**src/rtl/btb_predictor.sv**
```systemverilog
// btb_predictor: direct-mapped branch target buffer with 2-bit saturating
// direction counters. Fetch lookup is combinational. Execute-stage updates
// are applied at the rising edge.
// Optional feature macro: BTB_PERF_EN (lookup / hit / mispredict counters).
module btb_predictor #(
   parameter int unsigned ENTRIES  = 16,
   parameter int unsigned ADDR_W   = 32,
   parameter logic [1:0]  CNT_INIT = 2'b01
) (
   input  logic              i_clk,
   input  logic              i_rst_n,
   input  logic [ADDR_W-1:0] i_pcF,
   output logic              o_pred_taken,
   output logic [ADDR_W-1:0] o_pred_target,
   input  logic              i_upd_vld,
   input  logic [ADDR_W-1:0] i_upd_pc,
   input  logic              i_upd_is_jmp,
   input  logic              i_upd_taken,
   input  logic [ADDR_W-1:0] i_upd_target,
   input  logic              i_upd_mispred,
   input  logic              i_flush_all,
   output logic [31:0]       o_perf_lookups,
   output logic [31:0]       o_perf_hits,
   output logic [31:0]       o_perf_mispred
);

   localparam int unsigned IDX_W = $clog2(ENTRIES);
   localparam int unsigned TAG_W = ADDR_W - IDX_W - 2;

   logic              valid_q  [ENTRIES];
   logic              valid_d  [ENTRIES];
   logic [TAG_W-1:0]  tag_q    [ENTRIES];
   logic [TAG_W-1:0]  tag_d    [ENTRIES];
   logic [ADDR_W-1:0] target_q [ENTRIES];
   logic [ADDR_W-1:0] target_d [ENTRIES];
   logic              is_jmp_q [ENTRIES];
   logic              is_jmp_d [ENTRIES];
   logic [1:0]        cnt_q    [ENTRIES];
   logic [1:0]        cnt_d    [ENTRIES];

   logic [IDX_W-1:0]  fetch_idx;
   logic [TAG_W-1:0]  fetch_tag;
   logic              fetch_hit;
   logic [IDX_W-1:0]  upd_idx;
   logic [TAG_W-1:0]  upd_tag;
   logic              upd_hit;
   logic              unused_bits;

   // The two low PC bits are always zero for aligned instructions and are discarded.
   assign unused_bits = ^{i_pcF[1:0], i_upd_pc[1:0], i_upd_mispred};

   assign fetch_idx = i_pcF[IDX_W+1:2];
   assign fetch_tag = i_pcF[ADDR_W-1:IDX_W+2];
   assign upd_idx   = i_upd_pc[IDX_W+1:2];
   assign upd_tag   = i_upd_pc[ADDR_W-1:IDX_W+2];

   // Fetch lookup works on the registered table, so a same-cycle update is not yet visible.
   always_comb begin
      fetch_hit     = valid_q[fetch_idx] && (tag_q[fetch_idx] == fetch_tag);
      o_pred_taken  = fetch_hit && (is_jmp_q[fetch_idx] || cnt_q[fetch_idx][1]);
      o_pred_target = o_pred_taken ? target_q[fetch_idx] : '0;
      upd_hit       = valid_q[upd_idx] && (tag_q[upd_idx] == upd_tag);
   end

   // Next table state: a flush has priority over an update and drops it.
   always_comb begin
      valid_d  = valid_q;
      tag_d    = tag_q;
      target_d = target_q;
      is_jmp_d = is_jmp_q;
      cnt_d    = cnt_q;
      if (i_flush_all) begin
         for (int i = 0; i < ENTRIES; i++) begin
            valid_d[i] = 1'b0;
            cnt_d[i]   = CNT_INIT;
         end
      end else if (i_upd_vld) begin
         if (upd_hit) begin
            is_jmp_d[upd_idx] = i_upd_is_jmp;
            if (i_upd_is_jmp) begin
               cnt_d[upd_idx]    = 2'b11;
               target_d[upd_idx] = i_upd_target;
            end else if (i_upd_taken) begin
               if (cnt_q[upd_idx] != 2'b11) begin
                  cnt_d[upd_idx] = cnt_q[upd_idx] + 2'b01;
               end
               target_d[upd_idx] = i_upd_target;
            end else begin
               if (cnt_q[upd_idx] != 2'b00) begin
                  cnt_d[upd_idx] = cnt_q[upd_idx] - 2'b01;
               end
            end
         end else if (i_upd_taken) begin
            valid_d[upd_idx]  = 1'b1;
            tag_d[upd_idx]    = upd_tag;
            target_d[upd_idx] = i_upd_target;
            is_jmp_d[upd_idx] = i_upd_is_jmp;
            cnt_d[upd_idx]    = i_upd_is_jmp ? 2'b11 : 2'b10;
         end
      end
   end

   // Table registers, cleared asynchronously.
   always_ff @(posedge i_clk or negedge i_rst_n) begin
      if (!i_rst_n) begin
         for (int i = 0; i < ENTRIES; i++) begin
            valid_q[i]  <= 1'b0;
            tag_q[i]    <= '0;
            target_q[i] <= '0;
            is_jmp_q[i] <= 1'b0;
            cnt_q[i]    <= CNT_INIT;
         end
      end else begin
         valid_q  <= valid_d;
         tag_q    <= tag_d;
         target_q <= target_d;
         is_jmp_q <= is_jmp_d;
         cnt_q    <= cnt_d;
      end
   end

`ifdef BTB_PERF_EN
   logic [31:0] perf_lookups_q, perf_lookups_d;
   logic [31:0] perf_hits_q, perf_hits_d;
   logic [31:0] perf_mispred_q, perf_mispred_d;

   // Free-running event counters; they wrap naturally and ignore flushes.
   always_comb begin
      perf_lookups_d = perf_lookups_q + 32'd1;
      perf_hits_d    = perf_hits_q + {31'd0, fetch_hit};
      perf_mispred_d = perf_mispred_q + {31'd0, i_upd_vld & i_upd_mispred};
   end

   // Counter registers, cleared only by reset.
   always_ff @(posedge i_clk or negedge i_rst_n) begin
      if (!i_rst_n) begin
         perf_lookups_q <= '0;
         perf_hits_q    <= '0;
         perf_mispred_q <= '0;
      end else begin
         perf_lookups_q <= perf_lookups_d;
         perf_hits_q    <= perf_hits_d;
         perf_mispred_q <= perf_mispred_d;
      end
   end

   assign o_perf_lookups = perf_lookups_q;
   assign o_perf_hits    = perf_hits_q;
   assign o_perf_mispred = perf_mispred_q;
`else
   assign o_perf_lookups = '0;
   assign o_perf_hits    = '0;
   assign o_perf_mispred = '0;
`endif

endmodule

```
**config.mk**
```make
export PLATFORM = ihp-sg13g2
export DESIGN_NAME = btb_predictor
export DESIGN_NICKNAME = d
export VERILOG_FILES = /design/src/rtl/btb_predictor.sv
export SDC_FILE = /design/constraint.sdc
export NUM_CORES = 2
export LEC_CHECK = 0
export BUFFER_PORTS_ARGS = -buffer_cell sg13g2_buf_2
export CAP_MARGIN = 40
export CORE_MARGIN = 20
export CORE_UTILIZATION = 29
export DETAILED_ROUTE_END_ITERATION = 12
export SLEW_MARGIN = 15
export SYNTH_ARGS = -nofsm -noshare
export SYNTH_HDL_FRONTEND = slang
export SYNTH_SLANG_ARGS = --single-unit
```
**constraint.sdc**
```tcl
create_clock -name i_clk -period 2.7 [get_ports i_clk]
set_clock_uncertainty 0.2 [all_clocks]
set_input_delay 0.405 -clock i_clk [delete_from_list [all_inputs] [get_ports i_clk]]
set_output_delay 0.405 -clock i_clk [all_outputs]
set_load 0.02 [all_outputs]
```
Yosys cells after proc, flatten, opt, wreduce, memory -nomap -nowiden. Index checks and enable logic that the tools add are counted.

Register bits: 992. Word-level logic and storage cells: 169. Output and inout bits: 129. Bits of input ports: 103.

Reductions and logical operators: 16. Mux-type cells: 57. Order comparisons: 3. Bitwise operators: 6. Equal/unequal tests: 5. $add $sub $neg: 2.

Operator list (count): $mux 512 (3); $bwmux 512 (1); $bwmux 416 (1); $mux 32 (12); $bmux 26 s4 (2); $mux 26 (5); $bmux 32 s4 (1); $demux 32 s4 (1); $demux 26 s4 (1); $bwmux 32 (3); $mux 16 (6); $eq 26x26->1 (2); $or 32x32->32 (1); $bmux 2 s4 (2); $bwmux 16 (1); $or 16x16->16 (1); $bmux 1 s4 (3); $ge 5x5->1 const B (2); $mux 2 (5); $not 4->5 (2); $demux 2 s4 (1); $mux 1 (8); $reduce_and 4->1 (2); $reduce_bool 2->1 (4); other kinds (13) (19).

Logic depth before layout (Yosys ltp).
Depth in word-level cells: 12. Mapped depth: 19. Gate-level depth less buffers: 10.

Worst setup path after synthesis. OpenSTA, ideal clock, no wires.

Kind: input -> output. From: input i_pcF[2]. To: output o_pred_target[10]. Stages on the path: 11. Arrival time: 2211 ps. Path buffers: 6. Data required time: 2095 ps. Slack: -116 ps. Cell sequence: buf_2 -> buf_2 -> buf_2 -> buf_2 -> mux4_1 -> mux4_1 -> nor4_1 -> nand4_1 -> buf_1 -> buf_1 -> nor2b_1.

Longest elaborated chain between the ends: 8. Elaborated cells on any way between the ends: 21. Those cells by class: eq/ne: 1; mux: 16; bitwise: 1; reduce/logical: 3.

RTL lines: start, declared (line 12) `input logic [ADDR_W-1:0] i_pcF,`; $not 4->5 (implied by the code) * (line 59, 60, 61); $bmux 26 s4 (line 59) `fetch_hit = valid_q[fetch_idx] && (tag_q[fetch_idx] == fetch_tag);`; $mux 26 (implied by the code) (2 in a row) (line 59); $eq 26x26->1 (line 59); $logic_and 1x1->1 (line 59); $logic_and 1x1->1 (line 60) `o_pred_taken = fetch_hit && (is_jmp_q[fetch_idx] || cnt_q[fetch_idx][1]);`; $mux 32 * (line 61) `o_pred_target = o_pred_taken ? target_q[fetch_idx] : '0;`; end, declared (line 14) `output logic [ADDR_W-1:0] o_pred_target,`.

Every way passes the cells marked *; elsewhere a longest branch is shown, timed or not. The select of a mux whose other input is x is not followed.

Worst setup path after layout.
From: input i_pcF[3]. To: output o_pred_target[4].

Same word-level chain as after synthesis.

==> summary by stage <==
Synthesis
Synthesis handed over a netlist of 3430 instances. The synthesized design devotes to its leading area cell type 51.4% of total area. In the post-synthesis netlist, the biggest area contributors are sg13g2_dfrbpq_1, sg13g2_mux2_1, sg13g2_mux4_1, sg13g2_buf_8, sg13g2_buf_1.

The commonest cells after synthesis are sg13g2_mux2_1, sg13g2_dfrbpq_1, sg13g2_mux4_1, sg13g2_buf_1, sg13g2_buf_8. The summed instance area of the synthesized netlist is 94500 µm². The synthesized design contains 992 register bits. Counting distinct cell types in the post-synthesis netlist gives 38. The share of the yosys chip area belonging to registers is 51.4%. Dividing the synthesized area by the synthesized cell count gives 27.5 µm². The most used flip-flop cell after synthesis is sg13g2_dfrbpq_1. For this run, the number of Yosys warnings is 1. Yosys instantiated no cell more often than sg13g2_mux2_1. The largest total area in the synthesized netlist belongs to sg13g2_dfrbpq_1.

Route
The number of routed nets with antenna violations is 0. Wires add up to 209 mm. The routed length per placed instance is 47.3 µm.

The detailed router finished its first iteration with 1465 violations. The detailed router placed 31800 vias in this run. The detailed-routing iteration count for the pre-antenna-repair pass is 4. After detailed routing, the number of remaining DRC violations is 0. The via-per-instance ratio is 7.19.

Die
For this configuration, the core starts out at a cell density of 29.2%. The count of standard-cell rows is 150. The number of well taps is 0. The die boundary width is 611 µm.

The die covers 373000 µm². For this design the top-level I/O count stands at 232. From bottom edge to top edge, the die measures 611 µm. In this run the standard cell core region covers 323000 µm².

Outcome
The flow ran to the end, but the final reports show violations. The final reports fail on max-fanout violations, negative setup slack.

STA
Of the available clock period, the critical path in the final layout requires 116%. The smallest clock period supported by the final layout is computed as 3130 ps. Headroom to the max-slew limit came out at 77.2%.

Setup repair after global routing could not meet its margin everywhere. The number of max-fanout violations in the final report was 1. The max-slew violation total from the final report is 0.

The slew of the pin with the lowest slew margin is 573 ps. Setup violations remaining at the end of the flow were counted as 1005. The count of final hold-check violations is 0.

Across all hold checks on the routed design, the worst slack comes to 62.6 ps. For this run, the top clock speed supported by timing is 319 MHz. The setup slack after layout is -431 ps.

Clock network
The cell chosen for the clock root is sg13g2_buf_16. The number of buffers added by the clock tree synthesis step is 173. After clock tree synthesis, the clock-pin slew on the worst setup and hold paths is 20 ps. The CTS sink count is 992. The maximum buffer depth of the clock tree is 4. The clock latency reported for the late side of the worst-skew pair is 420 ps. The H-tree depth is 5. The TritonCTS clock tree is done.

Layout
After filler insertion, the fill cell instance count of the layout stands at 18900. The share of final-layout standard cells stronger than drive strength 1 is 20.8%. The area added between synthesis and finish is 23.4%.

The number of nets in the layout is 4518. After routing the design area is 117000 µm².

Place
The detailed placement HPWL is 156 mm. The count of port buffers added during placement is 130. The congestion estimate from routability-driven global placement came to 0.493. In this run the cell area measured after placement is 102000 µm².

Setup path
Data on the critical path is required at its endpoint by 2100 ps. The end of the worst register-to-register path is target_q[69]$_DFFE_PN0P_. The worst setup path is launched from an input port. In this run the register-to-register setup slack is -60 ps. The critical path in this run is classified as in2out. The depth of the worst register-to-register path is 16. In this run the worst setup path terminates at o_pred_target[4]. In this run the worst path has a maximum fanout of 6. The worst register-to-register path begins at valid_q[0]$_DFFE_PN0P_. The critical path starts at i_pcF[3]. The worst setup path is captured at a primary output. The arrival time of the worst setup path is 2530 ps.

Global routing
The number of global-route vias before repair is 35300. For this run, the total global-route usage over all layers was measured as 7.04%. For this run the aggregate overflow at the end of global routing stands at 0.

Entering global routing, the biggest net connects 17 pins. The initial antenna violation count is 5. The first global-routing pass estimated 300 mm of wire.

Min path
The type of the worst min-delay path is in2reg. The start point of the worst min-delay path is i_upd_pc[9]. The number of stages on the worst hold path is 2.

Run
The number of violations of the max-capacitance limit is 0.

Power
The maximum vdd drop is 5250 µV. Power spread over the standard cell area amounts to 358 nW/µm². The leakage power figure is 14100 nW.
==> report_power, final <==
group / internal (W) / switching, W / total (W)
logic: 0.00261 / 0.00159 / 0.00420
registers: 0.0224 / 0.000811 / 0.0232
clock network: 0.00954 / 0.00478 / 0.0143
==> worst max-delay path, cell delays in order <==
cell and delay [ps]:
sg13g2_buf_2 160, sg13g2_buf_8 150, sg13g2_buf_1 110, sg13g2_mux4_1 160, sg13g2_mux4_1 200, sg13g2_xnor2_1 210
sg13g2_nand4_1 150, sg13g2_buf_4 130, sg13g2_nor3_1 110, sg13g2_nand4_1 200, sg13g2_buf_8 150, sg13g2_buf_1 90
sg13g2_buf_8 100, sg13g2_nor2b_2 80, sg13g2_buf_8 110
==> sequential cells by signal, indices dropped and copies added (netlist names) <==
name,cells
cnt_q,32
is_jmp_q,16
tag_q,416
target_q,512
valid_q,16
==> worst min path at each step <==
stage                                          to
after floorplan           valid_q[14]$_DFFE_PN0P_
after global placement    valid_q[11]$_DFFE_PN0P_
after detailed placement   valid_q[9]$_DFFE_PN0P_
after CTS                   tag_q[81]$_DFFE_PN0P_
after global routing        tag_q[81]$_DFFE_PN0P_
final                       tag_q[81]$_DFFE_PN0P_
==> metal layers <==
layer / track usage [%] / wire [µm]
Metal2: 15.7 / 104000
Metal3: 12.7 / 102000
Metal4: 0.0439 / 2860
Metal5: 0 / 124
==> through the flow <==
stage	total power (W)	setup TNS (ps)	setup slack [ps]	util [%]	cells
2_1_floorplan	0.0259	-1500	-51.6	-	3525
3_3_place_gp	0.0272	-653330	-783	31.5	4107
5_1_grt	0.0427	-93100	-625	36.0	4419
3_5_place_dp	0.0273	-680520	-814	31.5	4108
4_1_cts	0.0416	-14220	-441	34.8	4357
6_report	0.0417	-89890	-431	36.0	4420
==> cell usage in the layout (no fill, tap or decap), types with 16 or more instances in the layout <==
master                netlist  layout
sg13g2_mux2_1            1012    1011
sg13g2_dfrbpq_1           992     981
sg13g2_buf_1              289     556
sg13g2_mux4_1             402     402
sg13g2_buf_16              35     366
sg13g2_buf_2               42     212
sg13g2_buf_8              103     177
sg13g2_tielo                1      96
sg13g2_o21ai_1             45      45
sg13g2_nor2_1              61      42
sg13g2_nand2_1             49      42
sg13g2_xnor2_1             38      38
sg13g2_dlygate4sd3_1        0      37
sg13g2_nand2b_1            39      36
sg13g2_buf_4               23      36
sg13g2_nor2b_2              2      33
sg13g2_nor2b_1             59      28
sg13g2_nor2_2               8      27
sg13g2_a21oi_1             27      25
sg13g2_a22oi_1             23      23
sg13g2_nand4_1             18      18
sg13g2_inv_1               21      18
sg13g2_nor4_2              12      17
sg13g2_a21o_1              18      17
sg13g2_nand2_2             10      17
sg13g2_nand3_1             16      16
==> logic make-up (layout without fill, tap and decap cells) <==
kind of cell	after synthesis	in the layout	synth area share, %
AND/OR/NAND/NOR	335	335	3.39
buffers and inverters	513	1405	7.35
flip-flops	992	992	51.4
XOR/XNOR	52	52	0.799
other	1	99	0.00768
multiplexers	1414	1414	35.7
AO/OA/AOI/OAI	123	123	1.35
==> final cells by class <==
| cell class | count | area, µm² | area share (%) |
|---|---|---|---|
| multi-input cells | 1924 | 39200 | 33.7 |
| flip-flops and latches | 992 | 48600 | 41.7 |
| tie cells | 96 | 697 | 0.598 |
| clock buffers | 177 | 8030 | 6.89 |
| inverters | 21 | 131 | 0.112 |
| repair buffers | 1207 | 19800 | 17.0 |
| diodes | 3 | 16.3 | 0.0140 |
==> repair_timing <==
item / in CTS / in global routing
hold buffers: 37 / 0
gates resized for setup: 158 / 295
pin swaps: 30 / 33
setup buffers: 40 / 67
endpoints found under the setup margin: 1008 / 947
hold endpoints to repair: 101 / 0
(Power assumes the default switching activity.)
